===== src/rtl/mem_arb_pkg.sv =====
// Shared types and helpers for the unified-memory port arbiter.
package mem_arb_pkg;

  // Who owns the response slot in the cycle after a grant.
  typedef enum logic [2:0] {
    OWN_NONE   = 3'd0,
    OWN_IF     = 3'd1,
    OWN_LS_RD  = 3'd2,
    OWN_LS_WR  = 3'd3,
    OWN_LS_ERR = 3'd4
  } resp_owner_t;

  // Streak counter width; covers MAX_LS_STREAK up to 15.
  localparam int STREAK_W = 4;

  // All-ones byte enable source, sliced to the real enable width by users.
  localparam int MAX_BE_W = 64;
  localparam logic [MAX_BE_W-1:0] MEM_BE_ALL = '1;

  // Word alignment check on the low byte-address bits.
  function automatic logic addr_aligned(input logic [1:0] lo);
    return lo == 2'b00;
  endfunction

endpackage


===== src/rtl/mem_arb_streak.sv =====
// Counts consecutive LS grants while fetch waits and raises the IF override.
module mem_arb_streak
  import mem_arb_pkg::*;
#(
  parameter int MAX_LS_STREAK = 4
) (
  input  logic clk,
  input  logic reset,
  input  logic if_req,
  input  logic ls_issue,
  input  logic if_gnt,
  output logic if_override
);

  localparam logic [STREAK_W-1:0] STREAK_MAX = STREAK_W'(MAX_LS_STREAK);

  logic [STREAK_W-1:0] streak;

  // Saturating streak: only issued LS accesses while IF waits move it forward.
  always_ff @(posedge clk) begin
    if (reset)
      streak <= '0;
    else if (if_gnt || !if_req)
      streak <= '0;
    else if (ls_issue && streak != STREAK_MAX)
      streak <= streak + 1'b1;
  end

  assign if_override = if_req && (streak == STREAK_MAX);

endmodule


===== src/rtl/mem_port_arbiter.sv =====
// Arbitrates the single-port unified memory between fetch and load/store.
module mem_port_arbiter
  import mem_arb_pkg::*;
#(
  parameter int ADDR_WIDTH    = 32,
  parameter int DATA_WIDTH    = 32,
  parameter int MEM_ADDR_BITS = 10,
  parameter int MAX_LS_STREAK = 4
) (
  input  logic                       clk,
  input  logic                       reset,
  input  logic                       i_if_req,
  input  logic [ADDR_WIDTH-1:0]      i_if_addr,
  output logic                       o_if_ready,
  output logic                       o_if_rvalid,
  output logic [DATA_WIDTH-1:0]      o_if_rdata,
  input  logic                       i_ls_req,
  input  logic                       i_ls_we,
  input  logic [ADDR_WIDTH-1:0]      i_ls_addr,
  input  logic [DATA_WIDTH/8-1:0]    i_ls_be,
  input  logic [DATA_WIDTH-1:0]      i_ls_wdata,
  output logic                       o_ls_ready,
  output logic                       o_ls_rvalid,
  output logic [DATA_WIDTH-1:0]      o_ls_rdata,
  output logic                       o_ls_err,
  output logic                       o_mem_en,
  output logic                       o_mem_we,
  output logic [DATA_WIDTH/8-1:0]    o_mem_be,
  output logic [MEM_ADDR_BITS-1:0]   o_mem_addr,
  output logic [DATA_WIDTH-1:0]      o_mem_wdata,
  input  logic [DATA_WIDTH-1:0]      i_mem_rdata
);

  localparam int BE_W = DATA_WIDTH / 8;

  logic        if_gnt;
  logic        ls_gnt;
  logic        ls_aligned;
  logic        ls_issue;
  logic        if_override;
  resp_owner_t resp_owner;
  resp_owner_t resp_next;

  // Upper address bits wrap and IF low bits are dropped by design.
  logic unused_addr_bits;
  assign unused_addr_bits = ^{i_if_addr[ADDR_WIDTH-1:MEM_ADDR_BITS+2], i_if_addr[1:0],
                              i_ls_addr[ADDR_WIDTH-1:MEM_ADDR_BITS+2]};

  assign ls_aligned = addr_aligned(i_ls_addr[1:0]);
  assign ls_issue   = ls_gnt && ls_aligned;

  mem_arb_streak #(
    .MAX_LS_STREAK(MAX_LS_STREAK)
  ) u_streak (
    .clk         (clk),
    .reset       (reset),
    .if_req      (i_if_req),
    .ls_issue    (ls_issue),
    .if_gnt      (if_gnt),
    .if_override (if_override)
  );

  // Grant: LS by default; IF when LS is idle or the streak guard trips.
  always_comb begin
    if_gnt = 1'b0;
    ls_gnt = 1'b0;
    if (!reset) begin
      if (i_ls_req && !if_override)
        ls_gnt = 1'b1;
      else if (i_if_req)
        if_gnt = 1'b1;
    end
  end

  assign o_if_ready = if_gnt;
  assign o_ls_ready = ls_gnt;

  // Memory strobe and payload from the granted requester; misaligned LS is not issued.
  always_comb begin
    o_mem_en    = 1'b0;
    o_mem_we    = 1'b0;
    o_mem_be    = '0;
    o_mem_addr  = '0;
    o_mem_wdata = '0;
    if (if_gnt) begin
      o_mem_en   = 1'b1;
      o_mem_be   = MEM_BE_ALL[BE_W-1:0];
      o_mem_addr = i_if_addr[MEM_ADDR_BITS+1:2];
    end else if (ls_issue) begin
      o_mem_en    = 1'b1;
      o_mem_we    = i_ls_we;
      o_mem_be    = i_ls_be;
      o_mem_addr  = i_ls_addr[MEM_ADDR_BITS+1:2];
      o_mem_wdata = i_ls_wdata;
    end
  end

  // Classify this cycle's grant for the response slot.
  always_comb begin
    resp_next = OWN_NONE;
    if (if_gnt)
      resp_next = OWN_IF;
    else if (ls_gnt) begin
      if (!ls_aligned)
        resp_next = OWN_LS_ERR;
      else if (i_ls_we)
        resp_next = OWN_LS_WR;
      else
        resp_next = OWN_LS_RD;
    end
  end

  // Response owner register: one-cycle latency, cleared by reset so in-flight data is dropped.
  always_ff @(posedge clk) begin
    if (reset)
      resp_owner <= OWN_NONE;
    else
      resp_owner <= resp_next;
  end

  // Route the memory read data to the response owner; silent while reset is held.
  always_comb begin
    o_if_rvalid = 1'b0;
    o_if_rdata  = '0;
    o_ls_rvalid = 1'b0;
    o_ls_rdata  = '0;
    o_ls_err    = 1'b0;
    if (!reset) begin
      case (resp_owner)
        OWN_IF: begin
          o_if_rvalid = 1'b1;
          o_if_rdata  = i_mem_rdata;
        end
        OWN_LS_RD: begin
          o_ls_rvalid = 1'b1;
          o_ls_rdata  = i_mem_rdata;
        end
        OWN_LS_WR: o_ls_rvalid = 1'b1;
        OWN_LS_ERR: begin
          o_ls_rvalid = 1'b1;
          o_ls_err    = 1'b1;
        end
        default: ;
      endcase
    end
  end

endmodule


===== config.mk =====
export PLATFORM = ihp-sg13g2
export DESIGN_NAME = mem_port_arbiter
export DESIGN_NICKNAME = d
export VERILOG_FILES = /design/src/rtl/mem_arb_pkg.sv /design/src/rtl/mem_arb_streak.sv /design/src/rtl/mem_port_arbiter.sv
export SDC_FILE = /design/constraint.sdc
export NUM_CORES = 1
export LEC_CHECK = 0
export BUFFER_PORTS_ARGS = -buffer_cell sg13g2_buf_2
export CAP_MARGIN = 10
export CORE_ASPECT_RATIO = 0.8
export CORE_MARGIN = 20
export CORE_UTILIZATION = 33
export CTS_BUF_LIST = sg13g2_buf_16
export CTS_CLUSTER_SIZE = 5
export DETAILED_ROUTE_END_ITERATION = 16
export GPL_TIMING_DRIVEN = 0
export PLACE_DENSITY = 0.9
export SETUP_SLACK_MARGIN = 0.05
export SLEW_MARGIN = 20
export SYNTH_ARGS = -nofsm -noshare
export SYNTH_HDL_FRONTEND = slang
export SYNTH_SLANG_ARGS = --single-unit

===== constraint.sdc =====
create_clock -name clk -period 1.7 [get_ports clk]
set_clock_uncertainty 0.1 [all_clocks]
set_input_delay 0.34 -clock clk [delete_from_list [all_inputs] [get_ports clk]]
set_output_delay 0.34 -clock clk [all_outputs]
set_load 0.05 [all_outputs]

Word level (Yosys, flattened, before mapping)
Cells that the tools add are included.
Widths: inputs -> output; s select.
Operators by class
  $add $sub $neg: 1
  equal/unequal tests: 6
  multiplexer cells: 29
  bitwise operators: 2
  reductions and logical operators: 12
Operator list (count)
  $mux 32: 6
  $mux 10: 2
  $mux 1: 18
  $mux 4: 2
  $eq 3x2->1 const B: 2
  $reduce_or 3->1: 2
  $add 4x1->4 const B: 1
  $eq 4x3->1 const B: 1
  $logic_and 1x1->1: 4
  $ne 4x3->1 const B: 1
  $reduce_or 4->1: 1
  $eq 3x1->1 const B: 1
  $eq 3x3->1 const B: 1
  $mux 3: 1
  $logic_not 1->1: 2
  $logic_not 2->1: 1
  $not 1->1: 2
  $reduce_or 2->1: 1
  $logic_or 1x1->1: 1
Storage, ports and cells
  bits in registers: 7
  input bits: 137
  output and inout bits: 117
  word-level logic and storage cells: 54

Depth between registers and ports, before layout
Gate-level depths: netlist (run 1).
  word-level depth: 9
  mapped depth: 5
  mapped depth without buffers: 4

Modules after synthesis
Synthesis (run 1) repeated with hierarchy kept, for this count alone.
Unflattened totals
  cells, all modules: 191
  area total of the unflattened synthesis: 2124.7 um^2
Modules (own cells, without submodules)
  mem_port_arbiter: instances 1, cells an instance 170, area an instance 1754.5 um^2, sequential area each 147.0 um^2
  mem_arb_streak: instances 1, cells an instance 21, area an instance 370.1 um^2, sequential area each 196.0 um^2

Worst setup path after synthesis (run 1)
Ideal clock, no wire load.
  path type: in2out
  start point: input port i_if_req
  end point: output port o_mem_en
  data arrival time: 1255 ps
  required time: 1260 ps
  setup slack: 5 ps
  cell stages on the path: 3
  buffers on the path: 0
  path through: nor2b_1 > nor2b_1 > or2_1
Between the ends
  elaborated cells between the ends (all ways): 11
  those cells by class: 7 x mux; 4 x reduce/logical
RTL lines
  start: declaration: line mem_port_arbiter.sv:12  | input logic i_if_req,
  $logic_and 1x1->1: line mem_arb_streak.sv:29  | assign if_override = if_req && (streak == STREAK_MAX);
  $logic_not 1->1: line mem_port_arbiter.sv:68  | if (i_ls_req && !if_override)
  $logic_and 1x1->1: line mem_port_arbiter.sv:68
  $mux 1 (*): line mem_port_arbiter.sv:68
  $mux 1 (*): line mem_port_arbiter.sv:67  | if (!reset) begin
  net o_if_ready: line mem_port_arbiter.sv:14  | output logic o_if_ready,
  $mux 1 (*): line mem_port_arbiter.sv:85  | if (if_gnt) begin
  end: declaration: line mem_port_arbiter.sv:26  | output logic o_mem_en,
Mark *: on every way through the listed nets, which the timed path passes. The rest lies on a longest branch.

Worst setup path in the final report (run 1)
  start point: input port i_ls_req
  end point: output port o_mem_wdata[17]
Between the ends
  cells in the longest elaborated chain, start to end: 6
  elaborated cells between the ends (all ways): 8
  those cells by class: 6 x mux; 2 x reduce/logical
RTL lines
  start: declaration: line mem_port_arbiter.sv:17  | input logic i_ls_req,
  $logic_and 1x1->1 (*): line mem_port_arbiter.sv:68
  $mux 1: line mem_port_arbiter.sv:68
  $mux 1: line mem_port_arbiter.sv:67
  $logic_and 1x1->1: line mem_port_arbiter.sv:50  | assign ls_issue = ls_gnt && ls_aligned;
  $mux 32: line mem_port_arbiter.sv:89  | end else if (ls_issue) begin
  $mux 32 (*): line mem_port_arbiter.sv:85
  end: declaration: line mem_port_arbiter.sv:30  | output logic [DATA_WIDTH-1:0] o_mem_wdata,
Every way passes the cells marked *; elsewhere a longest branch is shown, timed or not.

==> results of run 1 <==
-- power by group through the flow --
stage | registers (mW) | clock network, mW | logic [mW]
floorplan | 0.230 | 0 | 0.148
detailed placement | 0.231 | 0 | 0.279
finish | 0.230 | 0.322 | 0.314
global route | 0.230 | 0.333 | 0.329
CTS | 0.229 | 0.324 | 0.292
global placement | 0.231 | 0 | 0.270
-- worst max-delay path by stage --
stage	to	cells past startpoint	slack [ps]
after global placement	o_ls_rdata[9]	5	10
final	o_mem_wdata[17]	9	70
after global routing	o_mem_wdata[5]	9	20
after CTS	o_ls_rdata[28]	7	50
after detailed placement	o_ls_rdata[9]	6	-150
after floorplan	o_if_rdata[22]	3	200
-- routing by layer --
metal	wire, microns	up-vias	track usage (%)
Metal5	0	-	0
Metal4	134	0	0.06468
Metal3	5799	31	16.69
Metal2	5947	907	23.25
Metal1	-	1097	-
-- placed cells by master (no fill, tap or decap), types with 2 or more instances in the layout --
cell	count
nor4_1	2
nor2b_2	4
buf_2	183
nand3_1	3
nand2_1	13
a21o_1	15
nor4_2	2
buf_8	27
nor2b_1	3
buf_1	9
buf_16	3
nor2_1	13
dfrbpq_1	7
buf_4	30
and2_1	95
nor2_2	3
inv_1	5
and2_2	2
tiehi	7
a21oi_1	4
-- state kept, by name, summed over array words and instances, names as in the netlist --
signal / count
resp_owner: 3
u_streak.streak: 4
-- kinds of logic (layout without fill, tap and decap cells) --
kind of cell | count (synthesis) | in the layout
AOI/OAI and AO/OA | 19 | 19
xor gates and xnor gates | 2 | 2
buffers and inverters | 18 | 258
DFF | 7 | 7
muxes | 1 | 1
other | 1 | 7
and+or+nand+nor | 147 | 147
-- per-stage QoR --
stage	hold slack [ps]	instances	TNS (ps)
floorplan	209.2	201	0
global placement	227.2	412	0
detailed placement	233.9	425	-10860
CTS	241.6	438	0
global route	260.3	441	0
finish	249.2	441	0
-- layout make-up --
cell class,instances,area [sq um]
Timing Repair Buffer,236,2522
Multi-Input combinational cell,169,1626
Fill cell,271,1283
Sequential cell,7,342.9
Buffer,13,275.8
Clock buffer,3,136.1
Tie cell,7,50.80
Inverter,5,29.03
Clock inverter,1,5.443
-- critical path, delay by kind of cell --
family	cells	cell delay (ps)
AND/OR/NAND/NOR	4	380
buffers and inverters	5	460
-- repair_timing --
item	4_1_cts	5_1_grt
resized for setup	26	52
pin swaps	5	6
setup buffers	9	3
cloned	0	0
setup endpoints to repair	100	87
==> run_results.csv, run 1 <==
group,metric,value,unit
placement,hpwlAfterDp,10.06,mm
global_route,grt_util_all_layers,9.777,%
floorplan,coreArea,6271,sq um
synth,avgSynthCellArea,11.62,sq um
drt,drt_iter0_drc,76,
timing,max_slew_margin,93.51,%
power_and_ir_drop,pwr-share-seq,26.5,%
drt,postRouteAntennaNets,0,
clock_network,worstSkewPairLatency,120,ps
synth,synth_compound_area_share,10.01,%
cells_and_area,postLayoutCoreUtil,79.54,%
synth,yosys_warnings,1,
setup_path,critPathLaunch,"i_ls_req",
synth,yosysMostFrequentCell,"and2_1",
power_and_ir_drop,vdd_drop_max,1.089,mV
synth,synth_area_leaders,"and2_1 39%, dfrbpq_1 15%, buf_8 11%",
timing,period_share,95.92,%
min_path,whs_endpoint,"u_streak.streak[3]",
floorplan,n_tap_cell,0,
drt,wirelength,11.88,mm
timing,setup_violations,0,
timing,max_freq,613.2,MHz
placement,io_buffers,211,
synth,synth_ff_type,"dfrbpq_1",
global_route,grt_pass1_wl,15.87,mm
timing,drv_fanout,0,
floorplan,pin_count,254,
cells_and_area,syn_to_final_growth,120.1,%
global_route,grt_pass1_vias,2032,
power_and_ir_drop,p_clk_share,37.2,%
synth,ys_seq_area_share,15.13,%
clock_network,clkTransAtPathRegs,20,ps
cells_and_area,drive_gt1_share,58.50,%
power_and_ir_drop,power_leakage,143.7,nW
setup_path,cpMaxStageDelayCell,"nor2b_2",
timing,tightest_slew,162.9,ps
drt,vias,2035,
placement,dpl-instance-area,4322,sq um
drt,drc,0,
setup_path,worstPathArrival,1190,ps
min_path,holdPathStages,2,
floorplan,die_x,132.7,microns
synth,synth-xor-area-share,1.281,%
timing,rsz0062_at_grt,"false",
setup_path,cp_max_fo,8,
global_route,overflow,0,
placement,pre_cts_ws,-150.0,ps
drt,viasPerCell,4.615,
power_and_ir_drop,p_sw,0.2347,mW
power_and_ir_drop,internal_power,0.6302,mW
min_path,min_from,"u_streak.streak[3]",
synth,yosys.cell_types.count,28,
setup_path,r2r_cells,7,
cells_and_area,diodes,0,
placement,gp_congestion,0.6402,
global_route,antenna_found_initial,0,
outcome,status,"completed",
timing,hold_viol_final,0,
timing,finalCriticalPeriod,1631,ps
clock_network,htree_levels,1,
power_and_ir_drop,switching_share,27.13,%
floorplan,die_area,15140,sq um
drt,dr.pass1.iters,4,
flow_run,max-cap-violations,0,
clock_network,cts.sinks,7,
synth,synth_common_cells,"97 x and2_1, 15 x a21o_1, 14 x nor2_1",
power_and_ir_drop,p_comb_share,36.3,%
clock_network,cts_buffer_depth,2,
synth,yosys.area_share.simple,59.01,%
power_and_ir_drop,power_density,173.4,nW/um^2
floorplan,initial_core_util,36.14,%
timing,drv_slew,0,
synth,syn-instance-count,195,
min_path,hold_class,"register to register",
setup_path,reg2reg_to,"resp_owner[0]",
cells_and_area,layout.nets,579,
synth,yosysTopAreaCell,"and2_1",
clock_network,cts_tree,"built",
setup_path,r2r_slack,560,ps
setup_path,crit_chain,"buf_2 > nor2b_2 > nand2_2 > nor2_2 > buf_8 > buf_8 > buf_4 > and2_1 > buf_4",
synth,ys_ff_latch,7,
setup_path,start_kind,"input pin",
cells_and_area,design_area,4988,sq um
setup_path,required,1260,ps
clock_network,cts-root-buf,"buf_16",
clock_network,cts_buffers,3,
drt,wl_per_cell,26.94,microns
power_and_ir_drop,total_power,0.8651,mW
synth,synth.area.mux_share,0.8006,%
synth,netlist_area,2266,sq um
floorplan,die_h,114.1,microns
setup_path,crit_path_max_incr_delay,130,ps
setup_path,path_class,"input pin to output pin",
setup_path,worstSetupEndpointType,"output pin",
setup_path,r2r_start,"u_streak.streak[2]",
timing,fin_ws,69.33,ps
clock_network,holdBufCountCts,0,
floorplan,fp-row-count,18,
synth,synth_comb_area_leader,"simple AND/OR/NAND/NOR gates",
synth,yosysTopAreaCellShare,38.83,%
global_route,grt_max_degree,9,
Power figures use the tool's default switching activity.
==> inputs of run 2 (changes only) <==
PLACE_DENSITY = unset   (was 0.9)
PLACE_DENSITY_LB_ADDON = 0.05   (was unset)
==> run 2 against run 1 <==
Via count grew 2.1%. Critical path depth is the same. Worst hold slack lost 14 ps. Total power grew 0.44%. Design area grew 2.8%. Register-to-register slack gained 20 ps. First-iteration DRC count grew 64%. Maximum frequency grew 1.3%. Sequential power is essentially flat. Global-route usage grew 0.46 points. Sequential share of layout area shrank 0.15 points.
==> run_results.csv, run 2 (synthesized netlist as in run 1, its figures left out) <==
group,metric,value,unit
cells_and_area,layout.nets,583,
timing,setup_violations,0,
clock_network,htree_levels,1,
power_and_ir_drop,vdd_drop_max,5.504,mV
cells_and_area,postLayoutCoreUtil,81.77,%
clock_network,cts_buffer_depth,2,
placement,gp_congestion,0.6629,
clock_network,clkTransAtPathRegs,20,ps
flow_run,max-cap-violations,0,
timing,fin_setup_tns,0,ps
cells_and_area,diodes,0,
timing,finalCriticalPeriod,1609,ps
global_route,overflow,0,
clock_network,cts_tree,"built",
timing,rsz0062_at_grt,"true",
timing,period_share,94.66,%
setup_path,crit_chain,"buf_8 > nor2b_2 > nand2_2 > nor2_2 > buf_8 > buf_8 > buf_4 > and2_1 > buf_4",
power_and_ir_drop,power_leakage,134.5,nW
outcome,status,"completed",
setup_path,cpMaxStageDelayCell,"buf_4",
global_route,antenna_found_initial,0,
timing,tightest_slew,163.6,ps
global_route,grt_pass1_wl,16.64,mm
cells_and_area,fill_cells,282,
setup_path,start_kind,"input pin",
drt,postRouteAntennaNets,0,
setup_path,worstSetupEndpointType,"output pin",
drt,vias,2077,
placement,io_buffers,211,
drt,drc,0,
placement,hpwlAfterDp,10.35,mm
clock_network,cts-root-buf,"buf_16",
power_and_ir_drop,power_density,169.4,nW/um^2
global_route,grt_pass1_vias,2173,
drt,wirelength,12.17,mm
cells_and_area,syn_to_final_growth,126.3,%
min_path,hold_class,"register to register",
cells_and_area,regMostFlops,"u_streak.streak",
floorplan,die_h,114.1,microns
floorplan,fp-row-count,18,
floorplan,pin_count,254,
cells_and_area,final_common_cell,"buf_2",
drt,wl_per_cell,27.36,microns
setup_path,path_class,"input pin to output pin",
floorplan,initial_core_util,36.14,%
drt,drt_iter0_drc,125,
setup_path,worstPathArrival,1170,ps
clock_network,worstSkewPairLatency,120,ps
drt,wl_metal2,6.135,mm
timing,drv_slew,0,
cells_and_area,drive_gt1_share,58.20,%
drt,viasPerCell,4.667,
floorplan,n_tap_cell,0,
cells_and_area,largest_register_ffs,4,
floorplan,coreArea,6271,sq um
cells_and_area,reg_top3,"u_streak.streak (4), resp_owner (3)",
drt,dr_wl_metal4,170,microns
drt,wl_metal3,5.868,mm
floorplan,die_x,132.7,microns
drt,dr.pass1.iters,4,
setup_path,crit_path_max_incr_delay,120,ps
timing,max_freq,621.4,MHz
timing,hold_viol_final,0,
clock_network,cts.sinks,7,
setup_path,crit_path_frequent_cell,"buf_8",
global_route,grt_max_degree,9,
setup_path,cp_max_fo,8,
global_route,grt_util_all_layers,10.24,%
clock_network,cts_buffers,3,
timing,drv_fanout,0,
setup_path,required,1260,ps
cells_and_area,layout_common_cells,"170 x buf_2, 93 x and2_1, 37 x buf_4",
floorplan,die_area,15140,sq um
timing,max_slew_margin,93.47,%
## run 2: cell types whose count changed in the layout (fill, tap and decap cells not counted), sizes merged
cell	previous run	this run
buf	252	256
## run 2: timing repair
| action | CTS | global route |
|---|---|---|
| gates resized for setup | 58 | 35 |
| gates cloned | 0 | 0 |
| hold buffers | 0 | 0 |
| pin swaps | 3 | 7 |
| setup buffers | 8 | 8 |
| endpoints found under the setup margin | 100 | 83 |
## run 2: cell type report
cell class / instances / area, sq um / area share, %
timing repair buffer: 240 / 2660 / 51.88
multi-input combinational: 169 / 1626 / 31.71
sequential: 7 / 344.7 / 6.723
buffer: 13 / 275.8 / 5.379
clock buffer: 3 / 136.1 / 2.654
tie: 7 / 50.80 / 0.9908
inverter: 5 / 29.03 / 0.5662
clock inverter: 1 / 5.443 / 0.1062
## run 2: path summary, 6_finish.rpt
kind         cells past startpoint          startpoint                 end  slack [ps]
max                              9            i_ls_req     o_mem_wdata[13]          90
min                              2  u_streak.streak[0]  u_streak.streak[0]         240
max reg2reg                      7  u_streak.streak[2]       resp_owner[0]         580
min reg2reg                      2  u_streak.streak[0]  u_streak.streak[0]         240
## run 2: power by group
group / internal, mW / total, mW / switching (mW)
Combinational: 0.150 / 0.319 / 0.169
Clock: 0.258 / 0.320 / 0.0622
Sequential: 0.227 / 0.230 / 0.00233
## run 2: routing by layer
| metal | share of wire (%) | up-vias | GRT usage [%] |
|---|---|---|---|
| Metal5 | 0 | - | 0 |
| Metal4 | 1.4 | 0 | 0 |
| Metal3 | 48 | 34 | 17.26 |
| Metal2 | 50 | 937 | 24.74 |
| Metal1 | - | 1106 | - |
## run 2: critical path: cells and delay by family
| family | cells | cell delay [ps] |
|---|---|---|
| AND/OR/NAND/NOR | 4 | 370 |
| buffers and inverters | 5 | 450 |
## run 2: stage by stage
step	setup WS (ps)	cell area, sq um	hold WS (ps)	cells	power (mW)
finish	90.76	5127	235.4	445	0.8688
detailed placement	-170.8	4322	233.1	425	0.5098
CTS	50.12	4881	241.8	437	0.8556
floorplan	199.7	2313	209.2	201	0.3783
global placement	14.88	4228	235.4	412	0.5020
global route	41.86	5127	266.7	445	0.8967
